===== src/rtl/qdec_flag_tu_fsm.sv =====
// CABAC sub-FSM: optional context-coded flag followed by a truncated-unary index
// with runtime cMax, per-bin context selection and bypass-coded tail bins.
module qdec_flag_tu_fsm #(
    parameter int IDX_W        = 3,
    parameter int CTX_W        = 10,
    parameter int FLAG_CTX     = 0,
    parameter int IDX_CTX_BASE = 0,
    parameter int IDX_CTX_NUM  = 1,
    parameter int EP_FROM      = 2**IDX_W - 1
) (
    input  logic             clk,
    input  logic             rst_n,
    input  logic             start,
    input  logic             flag_en,
    input  logic [IDX_W-1:0] idx_cmax,
    output logic [CTX_W-1:0] ctx_addr,
    output logic             ctx_addr_vld,
    output logic             dec_run,
    output logic             ep_mode,
    input  logic             dec_rdy,
    input  logic             bin,
    input  logic             bin_vld,
    output logic             flag_out,
    output logic [IDX_W-1:0] idx_out,
    output logic             result_vld,
    output logic             done_intr,
    output logic             busy
);

    // Offsets beyond the last index context all share it; clamp to the counter range.
    localparam int LAST_OFS = (IDX_CTX_NUM < 1) ? 0 :
                              ((IDX_CTX_NUM - 1 > 2**IDX_W - 1) ? 2**IDX_W - 1 : IDX_CTX_NUM - 1);
    localparam int EP_CLAMP = (EP_FROM < 0) ? 0 :
                              ((EP_FROM > 2**IDX_W) ? 2**IDX_W : EP_FROM);

    localparam logic [IDX_W-1:0] LAST_OFS_C = IDX_W'(LAST_OFS);
    localparam logic [IDX_W:0]   EP_FROM_C  = (IDX_W+1)'(EP_CLAMP);
    localparam logic [CTX_W-1:0] FLAG_CTX_C = CTX_W'(FLAG_CTX);
    localparam logic [CTX_W-1:0] IDX_BASE_C = CTX_W'(IDX_CTX_BASE);
    localparam logic [IDX_W-1:0] IDX_ZERO   = {IDX_W{1'b0}};
    localparam logic [IDX_W-1:0] IDX_ONE    = IDX_W'(1'b1);

    typedef enum logic [2:0] {
        ST_IDLE      = 3'd0,
        ST_FLAG_REQ  = 3'd1,
        ST_FLAG_WAIT = 3'd2,
        ST_IDX_REQ   = 3'd3,
        ST_IDX_WAIT  = 3'd4,
        ST_ENDING    = 3'd5
    } state_t;

    function automatic logic [CTX_W-1:0] idx_ctx(input logic [IDX_W-1:0] k);
        logic [IDX_W-1:0] ofs;
        ofs = (k > LAST_OFS_C) ? LAST_OFS_C : k;
        return IDX_BASE_C + CTX_W'(ofs);
    endfunction

    function automatic logic idx_bypass(input logic [IDX_W-1:0] k);
        return ({1'b0, k} >= EP_FROM_C);
    endfunction

    state_t           state_r;
    logic [IDX_W-1:0] cmax_r;
    logic             flag_reg_r;
    logic [IDX_W-1:0] idx_reg_r;
    logic [IDX_W-1:0] k_r;
    logic             busy_r;
    logic [CTX_W-1:0] ctx_addr_r;
    logic             ctx_addr_vld_r;
    logic             dec_run_r;
    logic             ep_mode_r;
    logic             flag_out_r;
    logic [IDX_W-1:0] idx_out_r;
    logic             result_vld_r;
    logic             done_intr_r;
    logic [IDX_W-1:0] idx_inc_s;

    assign idx_inc_s = idx_reg_r + IDX_ONE;

    // Sequencer: issues one decoder request at a time and registers every output.
    always_ff @(posedge clk) begin
        if (!rst_n) begin
            state_r        <= ST_IDLE;
            cmax_r         <= IDX_ZERO;
            flag_reg_r     <= 1'b0;
            idx_reg_r      <= IDX_ZERO;
            k_r            <= IDX_ZERO;
            busy_r         <= 1'b0;
            ctx_addr_r     <= {CTX_W{1'b0}};
            ctx_addr_vld_r <= 1'b0;
            dec_run_r      <= 1'b0;
            ep_mode_r      <= 1'b0;
            flag_out_r     <= 1'b0;
            idx_out_r      <= IDX_ZERO;
            result_vld_r   <= 1'b0;
            done_intr_r    <= 1'b0;
        end else begin
            ctx_addr_vld_r <= 1'b0;
            dec_run_r      <= ctx_addr_vld_r;
            result_vld_r   <= 1'b0;
            done_intr_r    <= 1'b0;
            case (state_r)
                ST_IDLE: begin
                    // busy_r is still high in the result cycle, so a start there is dropped.
                    if (start && !busy_r) begin
                        cmax_r     <= idx_cmax;
                        flag_reg_r <= 1'b0;
                        idx_reg_r  <= IDX_ZERO;
                        k_r        <= IDX_ZERO;
                        busy_r     <= 1'b1;
                        state_r    <= flag_en ? ST_FLAG_REQ : ST_ENDING;
                    end else begin
                        busy_r <= 1'b0;
                    end
                end
                ST_FLAG_REQ: begin
                    if (dec_rdy) begin
                        ctx_addr_r     <= FLAG_CTX_C;
                        ep_mode_r      <= 1'b0;
                        ctx_addr_vld_r <= 1'b1;
                        state_r        <= ST_FLAG_WAIT;
                    end
                end
                ST_FLAG_WAIT: begin
                    if (bin_vld) begin
                        flag_reg_r <= bin;
                        state_r    <= (bin && (cmax_r != IDX_ZERO)) ? ST_IDX_REQ : ST_ENDING;
                    end
                end
                ST_IDX_REQ: begin
                    if (dec_rdy) begin
                        ctx_addr_r     <= idx_ctx(k_r);
                        ep_mode_r      <= idx_bypass(k_r);
                        ctx_addr_vld_r <= 1'b1;
                        state_r        <= ST_IDX_WAIT;
                    end
                end
                ST_IDX_WAIT: begin
                    if (bin_vld) begin
                        if (bin) begin
                            idx_reg_r <= idx_inc_s;
                            k_r       <= k_r + IDX_ONE;
                            state_r   <= (idx_inc_s == cmax_r) ? ST_ENDING : ST_IDX_REQ;
                        end else begin
                            state_r <= ST_ENDING;
                        end
                    end
                end
                ST_ENDING: begin
                    flag_out_r   <= flag_reg_r;
                    idx_out_r    <= idx_reg_r;
                    result_vld_r <= 1'b1;
                    done_intr_r  <= 1'b1;
                    state_r      <= ST_IDLE;
                end
                default: begin
                    state_r <= ST_IDLE;
                    busy_r  <= 1'b0;
                end
            endcase
        end
    end

    assign ctx_addr     = ctx_addr_r;
    assign ctx_addr_vld = ctx_addr_vld_r;
    assign dec_run      = dec_run_r;
    assign ep_mode      = ep_mode_r;
    assign flag_out     = flag_out_r;
    assign idx_out      = idx_out_r;
    assign result_vld   = result_vld_r;
    assign done_intr    = done_intr_r;
    assign busy         = busy_r;

endmodule

===== config.mk =====
export PLATFORM = asap7
export DESIGN_NAME = qdec_flag_tu_fsm
export DESIGN_NICKNAME = d
export VERILOG_FILES = /design/src/rtl/qdec_flag_tu_fsm.sv
export SDC_FILE = /design/constraint.sdc
export NUM_CORES = 1
export LEC_CHECK = 0
export BUFFER_PORTS_ARGS = -buffer_cell BUFx2_ASAP7_75t_R
export CAP_MARGIN = 10
export CORE_UTILIZATION = 25
export CORNER = WC
export DETAILED_ROUTE_END_ITERATION = 16
export MAX_ROUTING_LAYER = M5
export SLEW_MARGIN = 20
export SYNTH_ARGS = -nofsm -noshare
export SYNTH_HDL_FRONTEND = slang
export SYNTH_SLANG_ARGS = --single-unit

===== constraint.sdc =====
# times in ps, capacitances in fF
create_clock -name clk -period 640 [get_ports clk]
set_input_delay 128 -clock clk [delete_from_list [all_inputs] [get_ports clk]]
set_output_delay 128 -clock clk [all_outputs]
set_load 10 [all_outputs]

### After elaboration in Yosys (flattened, before gate mapping)

Index checks and enable logic that the tools add are counted.

| storage, ports and cells | value |
|---|---|
| bits in registers | 32 |
| output and inout bits | 20 |
| input bits | 10 |
| word-level logic and storage cells | 76 |

| cells by class | value |
|---|---|
| equal/unequal tests | 12 |
| add/sub/neg operators | 2 |
| mux-type cells | 31 |
| magnitude comparators | 2 |
| reduce and logical (&&, ||, !) cells | 16 |

Operators with widths:

| cell | number |
|---|---|
| 3-bit two-way mux | 15 |
| 10-bit two-way mux | 2 |
| 10-bit one-hot mux with 2 select lines | 1 |
| 3-bit one-hot mux with 5 select lines | 1 |
| 2-bit != test, second input constant | 6 |
| 3-bit one-hot mux with 2 select lines | 2 |
| 1-bit two-way mux | 7 |
| 3-bit by 1-bit adder with 3-bit output, second input constant | 2 |
| 3-bit by 2-bit equality test with 1-bit output, second input constant | 2 |
| 3-bit equality test, second input constant | 2 |
| 1-bit one-hot mux with 2 select lines | 3 |
| 3-bit AND reduction | 2 |
| 2-bit nonzero test | 3 |
| 5-bit AND reduction | 1 |
| 5-bit OR reduction | 1 |
| 2-bit AND reduction | 2 |
| 4-bit AND reduction | 1 |
| 3-bit by 1-bit equality test with 1-bit output, second input constant | 1 |
| 3-bit equality test | 1 |
| 3-bit >= comparator, second input constant | 1 |
| 3-bit by 1-bit > comparator with 1-bit output, second input constant | 1 |
| 3-bit logical NOT | 1 |
| 3-bit nonzero test | 1 |
| 1-bit logical AND | 2 |
| other kinds (2) | 2 |

### Longest topological paths before layout

Gate-level depths: netlist of run 1.

| logic depth | value |
|---|---|
| word-level depth | 6 |
| depth in mapped cells | 7 |
| mapped depth without buffers | 5 |

### Worst setup path after synthesis of run 1

No wires, ideal clock.

| timing path | value |
|---|---|
| kind | input to register |
| from | input start |
| to | register k_r[1] |
| arrival time | 357.7 ps |
| slack | 253.9 ps |
| buffers on the path | 0 |
| required time | 611.7 ps |
| setup time | 28.3 ps |
| stages on the path | 5 |
| cells stage by stage | AND4x2 -> AND2x4 -> OA21x2 -> AND5x1 -> OA21x2 |

| between the ends | value |
|---|---|
| cells in the longest elaborated chain, start to end | 3 |

RTL lines:

| item | RTL line | source |
|---|---|---|
| start, declared | 13 | `input logic start,` |
| 1-bit logical AND | 105 | `if (start && !busy_r) begin` |
| 2-bit != test (no source line) | -- |  |
| 4-bit AND reduction (no source line) | -- |  |
| end signal, assigned | 142 | `k_r <= k_r + IDX_ONE;` |
| end, declared | 66 | `logic [IDX_W-1:0] k_r;` |

Every way passes these cells.
A chain may end at the register's enable or synchronous reset.

### Worst setup path after layout of run 1

| timing path | value |
|---|---|
| from | register state_r[0] |
| to | register k_r[1] |

| between the ends | value |
|---|---|
| cells in the longest elaborated chain, start to end | 3 |
| elaborated cells between the ends (all ways) | 8 |
| those cells by class | eq/ne: 4; mux: 1; reduce/logical: 3 |

RTL lines:

| item | RTL line | source |
|---|---|---|
| start, declared | 62 | `state_t state_r;` |
| start signal, assigned | 111 | `state_r <= flag_en ? ST_FLAG_REQ : ST_ENDING;` |
| start signal, assigned | 127 | `state_r <= (bin && (cmax_r != IDX_ZERO)) ? ST_IDX_REQ : ST_ENDING;` |
| start signal, assigned | 143 | `state_r <= (idx_inc_s == cmax_r) ? ST_ENDING : ST_IDX_REQ;` |
| 3-bit equality test / 3-bit logical NOT (equally long branches) | 102 | `case (state_r)` |
| 2-bit != test (no source line) / 2-bit nonzero test (equally long branches) | -- |  |
| 4-bit AND reduction (no source line) | -- |  |

Several ways; a longest one is shown, not always the timed one.

==> impl_metrics.prom, run 1 <==
# TYPE chip_impl_metric gauge
chip_impl_metric{name="h_tree_depth",unit=""} 1
chip_impl_metric{name="seq_power_share",unit="%"} 39.4
chip_impl_metric{name="drt-pass1-iter-count",unit=""} 2
chip_impl_info{name="unrepaired_setup_endpoints_after_global_routing",value="false"} 1
chip_impl_metric{name="fp-row-count",unit=""} 32
chip_impl_metric{name="num_antenna_cells",unit=""} 0
chip_impl_metric{name="share_comb_of_total_power",unit="%"} 48.1
chip_impl_metric{name="first_global_vias",unit=""} 1238
chip_impl_metric{name="setup_tns",unit="ps"} 0
chip_impl_metric{name="synth_simple_gate_area_share",unit="%"} 25.4
chip_impl_metric{name="routed_via_density",unit=""} 5.42
chip_impl_metric{name="async_flop_share",unit="%"} 0
chip_impl_info{name="cell_family_with_the_largest_share_of_critical_path_delay",value="simple AND/OR/NAND/NOR gates"} 1
chip_impl_metric{name="clk_transition_reported_paths",unit="ps"} 61
chip_impl_metric{name="synthCells",unit=""} 165
chip_impl_metric{name="average_detailed_routed_wire_length_per_instance",unit="um"} 1.41
chip_impl_metric{name="dpl-instance-area",unit="sq um"} 20.5
chip_impl_metric{name="cellLeakagePower",unit="nW"} 238
chip_impl_metric{name="net-switching-power",unit="mW"} 0.0529
chip_impl_metric{name="detailroute.wirelength.m4",unit="um"} 24
chip_impl_metric{name="synth_top_area_share",unit="%"} 33.6
chip_impl_metric{name="yosysSeqAreaShare",unit="%"} 33.6
chip_impl_metric{name="clock-sinks",unit=""} 22
chip_impl_metric{name="num_vias",unit=""} 1262
chip_impl_info{name="worstHoldPathType",value="in2reg"} 1
chip_impl_metric{name="data_arrival_at_the_endpoint_of_the_critical_path",unit="ps"} 494
chip_impl_info{name="reg2reg_to",value="k_r[1]"} 1
chip_impl_metric{name="finalClockSkew",unit="ps"} 7.40
chip_impl_metric{name="power_density",unit="mW/mm^2"} 6200
chip_impl_metric{name="avgSynthCellArea",unit="sq um"} 0.116
chip_impl_metric{name="clkLatencyLatePin",unit="ps"} 74
chip_impl_metric{name="syn_to_final_growth",unit="%"} 8.94
chip_impl_metric{name="reg2regPathDepth",unit=""} 5
chip_impl_metric{name="critical_path_peak_fanout",unit=""} 11
chip_impl_metric{name="max_cap_viol_count",unit=""} 0
chip_impl_metric{name="critPathBufInv",unit=""} 0
chip_impl_metric{name="min_period_over_period",unit="%"} 68.0
chip_impl_metric{name="synthesis.area",unit="sq um"} 19.1
chip_impl_metric{name="ioPinCount",unit=""} 30
chip_impl_metric{name="pin_count_of_the_biggest_net_entering_global_routing",unit=""} 29
chip_impl_metric{name="sw_frac_of_total",unit="%"} 41.0
chip_impl_metric{name="fp.coreArea",unit="sq um"} 75.1
chip_impl_info{name="rr_startpoint",value="state_r[0]"} 1
chip_impl_metric{name="finish.net_count",unit=""} 180
chip_impl_info{name="hold_end",value="ctx_addr_vld"} 1
chip_impl_metric{name="synth-xor-area-share",unit="%"} 0.840
chip_impl_metric{name="synth-adder-area-share",unit="%"} 0
chip_impl_metric{name="synth_compound_area_share",unit="%"} 21.8
chip_impl_metric{name="grt_overflow",unit=""} 0
chip_impl_metric{name="peakVddDrop",unit="mV"} 1.03
chip_impl_metric{name="ys_warn_count",unit=""} 1
chip_impl_metric{name="post_synth_num_cell_types",unit=""} 31
chip_impl_metric{name="fin_area",unit="sq um"} 20.8
chip_impl_info{name="holdCritStartpoint",value="dec_rdy"} 1
chip_impl_metric{name="fill_cells",unit=""} 389
chip_impl_info{name="ys_top_cells_by_count",value="INVx1_ASAP7_75t_R, BUFx2_ASAP7_75t_R, DFFHQNx1_ASAP7_75t_R"} 1
chip_impl_metric{name="yosys_reg_bits",unit=""} 22
chip_impl_metric{name="first_iter_violations",unit=""} 28
chip_impl_info{name="crit_path_top_delay_cell",value="DFFHQNx1_ASAP7_75t_R"} 1
chip_impl_info{name="synth_top_area_cell",value="DFFHQNx1_ASAP7_75t_R"} 1
chip_impl_metric{name="place_congestion",unit=""} 0.554
chip_impl_metric{name="route.antenna.remaining_nets",unit=""} 0
chip_impl_info{name="worstPathCellList",value="AND4x2, AND2x4, OA21x2, AND5x1, OA21x2"} 1
chip_impl_metric{name="floorplan.initialDensity",unit="%"} 25.4
chip_impl_metric{name="max_slew.worst_pin.slew",unit="ps"} 150
chip_impl_metric{name="m3WireLength",unit="um"} 145
chip_impl_metric{name="die_area",unit="sq um"} 115
chip_impl_metric{name="report.power.total",unit="mW"} 0.129
chip_impl_metric{name="worst_ep_required",unit="ps"} 699
chip_impl_metric{name="total_half_perimeter_wirelength_after_legalization_and_detailed_placement",unit="um"} 254
chip_impl_metric{name="finalWorstPathRequiredPeriod",unit="ps"} 435
chip_impl_metric{name="global_route.usage.total",unit="%"} 4.81
chip_impl_metric{name="drt-m2-wl",unit="um"} 144
chip_impl_metric{name="slew_headroom",unit="%"} 53.0
chip_impl_metric{name="internal_power",unit="mW"} 0.0759
chip_impl_info{name="worstSetupEndpointType",value="flip-flop"} 1
chip_impl_metric{name="detailedPlace.worstSlack",unit="ps"} 210
chip_impl_metric{name="finalWirelength",unit="um"} 329
chip_impl_metric{name="detail_route.drc_violations",unit=""} 0
chip_impl_metric{name="numPortBuffers",unit=""} 19
chip_impl_info{name="synth_area_leaders",value="DFFHQNx1_ASAP7_75t_R, BUFx2_ASAP7_75t_R, OA211x2_ASAP7_75t_R"} 1
chip_impl_metric{name="r2r_setup_slack",unit="ps"} 205
chip_impl_info{name="setup.worst_path.class",value="reg2reg"} 1
chip_impl_metric{name="first_pass_grt_wire_length",unit="um"} 547
chip_impl_info{name="synth_comb_area_leader",value="simple AND/OR/NAND/NOR gates"} 1
chip_impl_metric{name="whs",unit="ps"} 78.7
chip_impl_info{name="critical_path.startpoint_type",value="flip-flop"} 1
chip_impl_info{name="yosys.cell_count.top_type",value="INVx1_ASAP7_75t_R"} 1
chip_impl_info{name="clk_root_buffer_cell",value="BUFx2_ASAP7_75t_R"} 1
chip_impl_metric{name="quantity_of_gates_resized_following_cts",unit=""} 0
chip_impl_info{name="run_status",value="finished, final reports clean"} 1
chip_impl_metric{name="die_height",unit="um"} 10.7
chip_impl_info{name="tritoncts",value="built"} 1
chip_impl_metric{name="die_width",unit="um"} 10.7
chip_impl_info{name="synth_top_flop_cell",value="DFFHQNx1_ASAP7_75t_R"} 1
chip_impl_metric{name="post_cts.repair.setup_buffers",unit=""} 0
chip_impl_metric{name="timing.critical_path.slowest_cell_delay",unit="ps"} 150
chip_impl_metric{name="hold_depth",unit=""} 2
chip_impl_metric{name="drive_gt1_share",unit="%"} 34.9
chip_impl_metric{name="cts-buffers-inserted",unit=""} 3
chip_impl_metric{name="finalSetupViolCount",unit=""} 0
chip_impl_metric{name="maxClockFrequency",unit="MHz"} 2300
chip_impl_metric{name="post-route-worst-setup-slack",unit="ps"} 205
chip_impl_metric{name="slew_violations",unit=""} 0
chip_impl_metric{name="cts_hold_buffers",unit=""} 0
chip_impl_metric{name="power.share.clock",unit="%"} 12.5
chip_impl_metric{name="cts_buffer_depth",unit=""} 2
chip_impl_metric{name="timing.final.hold_violations",unit=""} 0
chip_impl_info{name="cp_common_cell",value="OA21x2_ASAP7_75t_R"} 1
## cells in the final DEF, fill, tap and decap left out, drive strengths merged, types with 4 or more instances in the layout
master   n
DFFHQN  22
AND4     4
INV     25
OA211   10
BUF     24
OA21     7
NAND2    9
AO32     4
OAI21    5
AO21     4
OR3      4
AND2    10
TIELO   10
AND3    13
## final cells by class
class | instances | area, sq um | area share [%]
repair buffers | 20 | 1.46 | 7.01
clock buffers | 4 | 0.335 | 1.61
tie cells | 10 | 0.437 | 2.10
well taps | 64 | 1.87 | 8.98
flip-flops and latches | 22 | 6.42 | 30.9
multi-input cells | 88 | 9.17 | 44.1
inverters | 25 | 1.11 | 5.33
## sequential cells by signal, indices dropped and copies added, names as in the netlist
signal,flops
done_intr,1
flag_out,1
idx_out,3
dec_run,1
ep_mode,1
state_r,3
k_r,3
flag_reg_r,1
ctx_addr_vld,1
idx_reg_r,3
busy,1
cmax_r,3
## cell families (layout without fill, tap and decap cells)
logic type,count (synthesis),after routing
flops,22,22
other cells,1,10
xor+xnor,1,1
simple gates,51,51
buf+inv,54,49
compound gates,36,36
## power by group through the flow
stage	combinational (mW)	sequential, mW	clock (mW)
after floorplan	0.0645	0.0479	0
after global placement	0.0622	0.0522	0
after detailed placement	0.0622	0.0522	0
after CTS	0.0624	0.0508	0.0167
after global routing	0.0651	0.0514	0.0174
final	0.0620	0.0508	0.0161
## worst max-delay path by stage
| stage | start | end | cells past startpoint |
|---|---|---|---|
| 5_1_grt | state_r[0] | k_r[1] | 5 |
| 3_5_place_dp | state_r[0] | k_r[1] | 5 |
| 2_1_floorplan | start | k_r[1] | 5 |
| 6_report | state_r[0] | k_r[1] | 5 |
| 4_1_cts | state_r[0] | k_r[1] | 5 |
| 3_3_place_gp | state_r[0] | k_r[1] | 5 |
## stage by stage
stage	std cells	util (%)
6_report	233	27.7
3_5_place_dp	229	27.2
4_1_cts	233	27.7
5_1_grt	233	27.7
3_3_place_gp	229	27.2
2_1_floorplan	174	-
## layer usage
layer  global-route usage [%]  part of all wire [%]  vias to the layer above
M5                       1.23                   4.6                        0
M2                       8.60                    44                      660
M4                       1.61                   7.3                       18
M3                       6.69                    44                       49
M1                          -                     -                      535
M6                          -                     0                        0
M7                          -                     0                        -
No activity file was read; power rests on OpenSTA's default activity.
==> inputs of run 2 (changes only) <==
==> constraint.sdc (replaced) <==
# times in ps, capacitances in fF
create_clock -name clk -period 350 [get_ports clk]
set_input_delay 70 -clock clk [delete_from_list [all_inputs] [get_ports clk]]
set_output_delay 70 -clock clk [all_outputs]
set_load 10 [all_outputs]
==> run 2 against run 1 <==
  * The flow now finishes with violations (negative setup slack)
  * First-iteration DRC count is 57% higher
  * Non-clock buffer count is 22 higher
  * Worst hold slack worse by 55 ps
  * Global-route usage up 0.32 points
  * Critical path depth did not move
  * Sequential cell count unchanged
  * Cell area rose by 8.1%
  * Die area is the same
  * Total power grew 97%
  * Maximum frequency is 20% higher
  * Critical path type unchanged
  * Critical endpoint unchanged
  * Largest cell class unchanged
==> impl_metrics.prom, run 2 (synthesized netlist as in run 1, its figures left out) <==
# TYPE chip_impl_metric gauge
chip_impl_metric{name="total_half_perimeter_wirelength_after_legalization_and_detailed_placement",unit="um"} 274
chip_impl_metric{name="cts_buffer_depth",unit=""} 2
chip_impl_metric{name="fin_area",unit="sq um"} 22.5
chip_impl_info{name="tritoncts",value="built"} 1
chip_impl_metric{name="finish.net_count",unit=""} 202
chip_impl_info{name="clk_root_buffer_cell",value="BUFx2_ASAP7_75t_R"} 1
chip_impl_metric{name="net-switching-power",unit="mW"} 0.101
chip_impl_metric{name="drive_gt1_share",unit="%"} 42.1
chip_impl_metric{name="clk_transition_reported_paths",unit="ps"} 56
chip_impl_metric{name="ioPinCount",unit=""} 30
chip_impl_info{name="worstSetupEndpointType",value="flip-flop"} 1
chip_impl_metric{name="finalWorstPathRequiredPeriod",unit="ps"} 363
chip_impl_metric{name="use_m2",unit="%"} 8.90
chip_impl_info{name="grt_most_used_layer",value="M2"} 1
chip_impl_metric{name="routed_via_density",unit=""} 5.40
chip_impl_metric{name="first_pass_grt_wire_length",unit="um"} 570
chip_impl_info{name="worstHoldPathType",value="in2reg"} 1
chip_impl_metric{name="cts-buffers-inserted",unit=""} 3
chip_impl_metric{name="internal_power",unit="mW"} 0.152
chip_impl_metric{name="average_detailed_routed_wire_length_per_instance",unit="um"} 1.39
chip_impl_metric{name="finalSetupViolCount",unit=""} 8
chip_impl_metric{name="place_congestion",unit=""} 0.605
chip_impl_info{name="layout.cells.most_common",value="BUFx2_ASAP7_75t_R"} 1
chip_impl_metric{name="floorplan.initialDensity",unit="%"} 25.4
chip_impl_metric{name="slew_violations",unit=""} 0
chip_impl_metric{name="clock-sinks",unit=""} 22
chip_impl_metric{name="syn_to_final_growth",unit="%"} 17.7
chip_impl_metric{name="fp-row-count",unit=""} 32
chip_impl_metric{name="power_density",unit="mW/mm^2"} 11300
chip_impl_metric{name="cts_hold_buffers",unit=""} 0
chip_impl_metric{name="setup_tns",unit="ps"} -54.7
chip_impl_metric{name="detail_route.drc_violations",unit=""} 0
chip_impl_metric{name="timing.final.hold_violations",unit=""} 0
chip_impl_metric{name="min_period_over_period",unit="%"} 104
chip_impl_metric{name="num_antenna_cells",unit=""} 0
chip_impl_metric{name="seq_power_share",unit="%"} 34.8
chip_impl_metric{name="die_area",unit="sq um"} 115
chip_impl_info{name="layout.cells.most_common_list",value="BUFx2_ASAP7_75t_R, INVx1_ASAP7_75t_R, DFFHQNx1_ASAP7_75t_R"} 1
chip_impl_metric{name="critical_path_peak_fanout",unit=""} 7
chip_impl_metric{name="pin_count_of_the_biggest_net_entering_global_routing",unit=""} 29
chip_impl_metric{name="first_iter_violations",unit=""} 44
chip_impl_metric{name="die_height",unit="um"} 10.7
chip_impl_metric{name="die_width",unit="um"} 10.7
chip_impl_metric{name="global_route.usage.total",unit="%"} 5.13
chip_impl_metric{name="max_cap_viol_count",unit=""} 0
chip_impl_metric{name="grt_overflow",unit=""} 0
chip_impl_metric{name="dpl-instance-area",unit="sq um"} 22.0
chip_impl_metric{name="cellLeakagePower",unit="nW"} 276
chip_impl_info{name="unrepaired_setup_endpoints_after_global_routing",value="true"} 1
chip_impl_metric{name="grt_use_m3",unit="%"} 7.38
chip_impl_metric{name="worst_ep_required",unit="ps"} 406
chip_impl_metric{name="route.antenna.remaining_nets",unit=""} 0
chip_impl_info{name="violations",value="negative setup slack"} 1
chip_impl_info{name="setup.worst_path.class",value="reg2reg"} 1
chip_impl_info{name="run_status",value="finished, violations left"} 1
chip_impl_metric{name="power.share.clock",unit="%"} 9.5
chip_impl_metric{name="finalWirelength",unit="um"} 352
chip_impl_metric{name="sw_frac_of_total",unit="%"} 39.9
chip_impl_metric{name="num_vias",unit=""} 1371
chip_impl_metric{name="final_util",unit="%"} 29.9
chip_impl_info{name="critical_path.startpoint_type",value="flip-flop"} 1
chip_impl_metric{name="data_arrival_at_the_endpoint_of_the_critical_path",unit="ps"} 419
chip_impl_metric{name="fp.coreArea",unit="sq um"} 75.1
chip_impl_metric{name="drt-pass1-iter-count",unit=""} 4
chip_impl_metric{name="finalClockSkew",unit="ps"} 5.71
chip_impl_metric{name="numPortBuffers",unit=""} 19
chip_impl_metric{name="post-route-worst-setup-slack",unit="ps"} -12.6
chip_impl_metric{name="groute.layer.m4.usage",unit="%"} 1.90
chip_impl_metric{name="report.power.total",unit="mW"} 0.254
chip_impl_metric{name="h_tree_depth",unit=""} 1
chip_impl_metric{name="peakVddDrop",unit="mV"} 1.84
chip_impl_metric{name="share_comb_of_total_power",unit="%"} 55.7
chip_impl_metric{name="first_global_vias",unit=""} 1337
chip_impl_metric{name="max_slew.worst_pin.slew",unit="ps"} 145
chip_impl_metric{name="clkLatencyLatePin",unit="ps"} 70
chip_impl_metric{name="detailedPlace.worstSlack",unit="ps"} -11.2
chip_impl_metric{name="maxClockFrequency",unit="MHz"} 2760
chip_impl_metric{name="slew_headroom",unit="%"} 54.7
run 2: cell type report:
cell class                 count  area [sq um]
sequential                    22          6.42
tap                           64          1.87
clock buffer                   3         0.219
fill                         403          52.6
multi-input combinational     88          9.17
tie                           10         0.437
inverter                      25          1.11
timing repair buffer          42          3.25
run 2: metal layers:
layer | share of wire, % | wire [um]
M4 | 8.5 | 30
M2 | 44 | 154
M5 | 3.4 | 12
M3 | 44 | 155
M6 | 0 | 0
M7 | 0 | 0
run 2: final timing paths:
kind              depth (start not counted)  slack (ps)    startpoint      endpoint
setup / recovery                          5         -13    state_r[1]        k_r[1]
hold / removal                            2          24       dec_rdy  ctx_addr_vld
setup reg to reg                          5         -13    state_r[1]        k_r[1]
hold reg to reg                           2          95  ctx_addr_vld       dec_run
run 2: repair_timing:
action,4_1_cts,5_1_grt
pin swaps,6,4
setup endpoints to repair,9,17
gates resized for setup,4,2
setup buffers,2,0
run 2: critical path: stages (launching register included):
cell                  delay, ps
DFFHQNx1_ASAP7_75t_R        124
AND4x2_ASAP7_75t_R           68
AND2x4_ASAP7_75t_R           31
OA21x2_ASAP7_75t_R           37
AND5x1_ASAP7_75t_R           56
OA21x2_ASAP7_75t_R           32
run 2: per-stage QoR:
| stage | hold WS [ps] | std cells |
|---|---|---|
| floorplan | 72.9 | 174 |
| global placement | 95.3 | 249 |
| detailed placement | 96.3 | 249 |
| CTS | 21.3 | 254 |
| global route | 16.5 | 254 |
| finish | 23.7 | 254 |
run 2: power by group through the flow:
stage | logic [mW] | registers, mW | clock network, mW
6_report | 0.141 | 0.0883 | 0.0240
4_1_cts | 0.140 | 0.0883 | 0.0251
3_3_place_gp | 0.136 | 0.0916 | 0
3_5_place_dp | 0.136 | 0.0917 | 0
2_1_floorplan | 0.118 | 0.0876 | 0
5_1_grt | 0.147 | 0.0894 | 0.0271
==> inputs of run 3 (changes only) <==
--- a/config.mk
+++ b/config.mk
@@ -5,6 +5,7 @@
 export SDC_FILE = /design/constraint.sdc
 export NUM_CORES = 1
 export LEC_CHECK = 0
+export ABC_AREA = 1
 export BUFFER_PORTS_ARGS = -buffer_cell BUFx2_ASAP7_75t_R
 export CAP_MARGIN = 10
 export CORE_UTILIZATION = 25
==> run 3 against run 2 <==
  * The run still ends with negative setup slack unresolved
  * Largest cell class unchanged
  * Largest power group unchanged
  * Core utilization grew 0.66 points
  * Worst hold slack got worse by 1.8 ps
  * Area after synthesis increased by 1.0%
  * Maximum frequency up 0.72%
==> impl_metrics.prom, run 3 <==
# TYPE chip_impl_metric gauge
chip_impl_info{name="run_status",value="finished, violations left"} 1
chip_impl_info{name="violations",value="negative setup slack"} 1
chip_impl_metric{name="fp.coreArea",unit="sq um"} 75.6
chip_impl_metric{name="grt_overflow",unit=""} 0
chip_impl_metric{name="finalWorstPathRequiredPeriod",unit="ps"} 360
chip_impl_metric{name="pin_count_of_the_biggest_net_entering_global_routing",unit=""} 17
chip_impl_metric{name="clock-sinks",unit=""} 22
chip_impl_metric{name="slew_headroom",unit="%"} 57.1
chip_impl_metric{name="global_route.usage.total",unit="%"} 4.68
chip_impl_metric{name="finish.net_count",unit=""} 205
chip_impl_metric{name="detailroute.wirelength.m4",unit="um"} 23
chip_impl_metric{name="detail_route.drc_violations",unit=""} 0
chip_impl_info{name="yosys.cell_count.top_type",value="INVx1_ASAP7_75t_R"} 1
chip_impl_metric{name="async_flop_share",unit="%"} 0
chip_impl_metric{name="first_global_vias",unit=""} 1182
chip_impl_metric{name="max_cap_viol_count",unit=""} 0
chip_impl_metric{name="whs",unit="ps"} 21.8
chip_impl_metric{name="detailedPlace.worstSlack",unit="ps"} -3.53
chip_impl_metric{name="num_antenna_cells",unit=""} 0
chip_impl_metric{name="ioPinCount",unit=""} 30
chip_impl_metric{name="num_vias",unit=""} 1281
chip_impl_metric{name="post_synth_num_cell_types",unit=""} 29
chip_impl_metric{name="slew_violations",unit=""} 0
chip_impl_metric{name="timing.final.hold_violations",unit=""} 0
chip_impl_metric{name="drt-pass1-iter-count",unit=""} 3
chip_impl_info{name="setup.worst_path.class",value="reg2reg"} 1
chip_impl_info{name="synth_top_flop_cell",value="DFFHQNx1_ASAP7_75t_R"} 1
chip_impl_metric{name="cts_buffer_depth",unit=""} 2
chip_impl_metric{name="first_iter_violations",unit=""} 24
chip_impl_metric{name="finalClockSkew",unit="ps"} 6.48
chip_impl_metric{name="synthCells",unit=""} 166
chip_impl_info{name="top_signal_layer_used",value="M5"} 1
chip_impl_metric{name="peakVddDrop",unit="mV"} 3.54
chip_impl_info{name="tritoncts",value="built"} 1
chip_impl_metric{name="yosys_reg_bits",unit=""} 22
chip_impl_metric{name="h_tree_depth",unit=""} 1
chip_impl_metric{name="m3WireLength",unit="um"} 127
chip_impl_metric{name="route.antenna.remaining_nets",unit=""} 0
chip_impl_metric{name="die_height",unit="um"} 10.8
chip_impl_metric{name="average_detailed_routed_wire_length_per_instance",unit="um"} 1.25
chip_impl_metric{name="critical_path_peak_fanout",unit=""} 6
chip_impl_metric{name="place_congestion",unit=""} 0.512
chip_impl_info{name="synth_area_leaders",value="DFFHQNx1_ASAP7_75t_R, BUFx2_ASAP7_75t_R, INVx1_ASAP7_75t_R"} 1
chip_impl_metric{name="die_width",unit="um"} 10.8
chip_impl_metric{name="data_arrival_at_the_endpoint_of_the_critical_path",unit="ps"} 414
chip_impl_metric{name="syn_to_final_growth",unit="%"} 19.9
chip_impl_info{name="synth_top_area_cell",value="DFFHQNx1_ASAP7_75t_R"} 1
chip_impl_metric{name="avgSynthCellArea",unit="sq um"} 0.116
chip_impl_metric{name="routed_via_density",unit=""} 4.97
chip_impl_info{name="worstSetupEndpointType",value="flip-flop"} 1
chip_impl_metric{name="cellLeakagePower",unit="nW"} 287
chip_impl_metric{name="worst_ep_required",unit="ps"} 404
chip_impl_metric{name="cts-buffers-inserted",unit=""} 3
chip_impl_metric{name="numPortBuffers",unit=""} 19
chip_impl_metric{name="drive_gt1_share",unit="%"} 43.8
chip_impl_info{name="layout.cells.most_common_list",value="BUFx2_ASAP7_75t_R, INVx1_ASAP7_75t_R, DFFHQNx1_ASAP7_75t_R"} 1
chip_impl_metric{name="post-route-worst-setup-slack",unit="ps"} -10.0
chip_impl_metric{name="synth_top_area_share",unit="%"} 33.3
chip_impl_metric{name="max_slew.worst_pin.slew",unit="ps"} 137
chip_impl_metric{name="power_density",unit="mW/mm^2"} 12000
chip_impl_metric{name="ys_warn_count",unit=""} 1
chip_impl_metric{name="fp-row-count",unit=""} 32
chip_impl_metric{name="floorplan.initialDensity",unit="%"} 25.5
chip_impl_info{name="clk_root_buffer_cell",value="BUFx2_ASAP7_75t_R"} 1
chip_impl_metric{name="drt-m2-wl",unit="um"} 158
chip_impl_metric{name="die_area",unit="sq um"} 116
chip_impl_metric{name="yosysSeqAreaShare",unit="%"} 33.3
chip_impl_metric{name="first_pass_grt_wire_length",unit="um"} 520
chip_impl_metric{name="clk_transition_reported_paths",unit="ps"} 63
chip_impl_metric{name="cts_hold_buffers",unit=""} 0
chip_impl_metric{name="total_half_perimeter_wirelength_after_legalization_and_detailed_placement",unit="um"} 266
chip_impl_info{name="ys_top_cells_by_count",value="INVx1_ASAP7_75t_R, DFFHQNx1_ASAP7_75t_R, BUFx2_ASAP7_75t_R"} 1
chip_impl_metric{name="maxClockFrequency",unit="MHz"} 2780
chip_impl_metric{name="finalWirelength",unit="um"} 323
chip_impl_metric{name="final_util",unit="%"} 30.6
chip_impl_metric{name="synthesis.area",unit="sq um"} 19.3
chip_impl_info{name="layout.cells.most_common",value="BUFx2_ASAP7_75t_R"} 1
chip_impl_metric{name="min_period_over_period",unit="%"} 103
chip_impl_metric{name="clkLatencyLatePin",unit="ps"} 73
chip_impl_info{name="critical_path.startpoint_type",value="flip-flop"} 1
chip_impl_metric{name="setup_tns",unit="ps"} -20.9
chip_impl_info{name="unrepaired_setup_endpoints_after_global_routing",value="true"} 1
chip_impl_metric{name="finalSetupViolCount",unit=""} 3
chip_impl_info{name="worstHoldPathType",value="in2reg"} 1
==> run 3: changes by cell type after synthesis, moves of 4 or more <==
cell | previous run | this run
AND3x1_ASAP7_75t_R | 13 | 3
AOI21x1_ASAP7_75t_R | 3 | 9
OA211x2_ASAP7_75t_R | 10 | 6
AO21x1_ASAP7_75t_R | 4 | 9
NAND2x1_ASAP7_75t_R | 8 | 12
NOR2x1_ASAP7_75t_R | 3 | 7
AOI211x1_ASAP7_75t_R | 0 | 4
BUFx2_ASAP7_75t_R | 23 | 17
AO32x1_ASAP7_75t_R | 4 | 0
==> run 3: repair_timing <==
item,CTS,global route
setup endpoints to repair,2,11
pin swaps,1,8
hold endpoints to repair,0,0
setup buffers,0,5
resized for setup,2,6
==> run 3: worst max-delay path: stages, from the launching register on <==
cell and delay, ps:
DFFHQNx1_ASAP7_75t_R 110, NAND2x2_ASAP7_75t_R 51, NOR2x2_ASAP7_75t_R 29, AND2x4_ASAP7_75t_R 34, OAI21x1_ASAP7_75t_R 41, AO21x1_ASAP7_75t_R 37, AND3x2_ASAP7_75t_R 39
==> run 3: path summary, 6_finish.rpt <==
kind / startpoint / to / slack (ps) / depth (start not counted)
worst max-delay path: state_r[0] / k_r[2] / -10 / 6
worst min-delay path: idx_cmax[1] / cmax_r[1] / 22 / 2
worst max register to register: state_r[0] / k_r[2] / -10 / 6
worst min register to register: ctx_addr_vld / dec_run / 78 / 1
==> run 3: power breakdown <==
group	internal (mW)	switching [mW]
combinational	0.0672	0.0923
sequential	0.0804	0.0104
clock	0.00799	0.0190
==> run 3: final cells by class <==
class,count,area (sq um)
fillers,382,52.5
clock buffers,3,0.219
tie cells,10,0.437
repair buffers,36,2.77
well taps,64,1.87
inverters,30,1.41
multi-input cells,92,9.90
clock inverters,1,0.0729
flip-flops and latches,22,6.43
==> run 3: logic make-up (layout without fill, tap and decap cells) <==
family	count (synthesis)	after routing	synth area share, %
other	1	10	0.227
AND/OR/NAND/NOR	45	45	22.8
XOR/XNOR	2	2	1.66
buffers and inverters	51	70	15.5
AO/OA/AOI/OAI	45	45	26.5
flip-flops	22	22	33.3
==> run 3: routing by layer <==
metal,track usage [%],vias up
M6,-,0
M2,9.09,659
M7,-,-
M1,-,558
M5,1.22,0
M4,1.43,12
M3,6.00,52
==> run 3: per-stage QoR <==
stage          power (mW)  instances  cell area [sq um]
2_1_floorplan       0.222        175               19.7
3_3_place_gp        0.246        249               22.3
3_5_place_dp        0.246        249               22.3
4_1_cts             0.272        253               22.6
5_1_grt             0.290        258               23.1
6_report            0.278        258               23.1
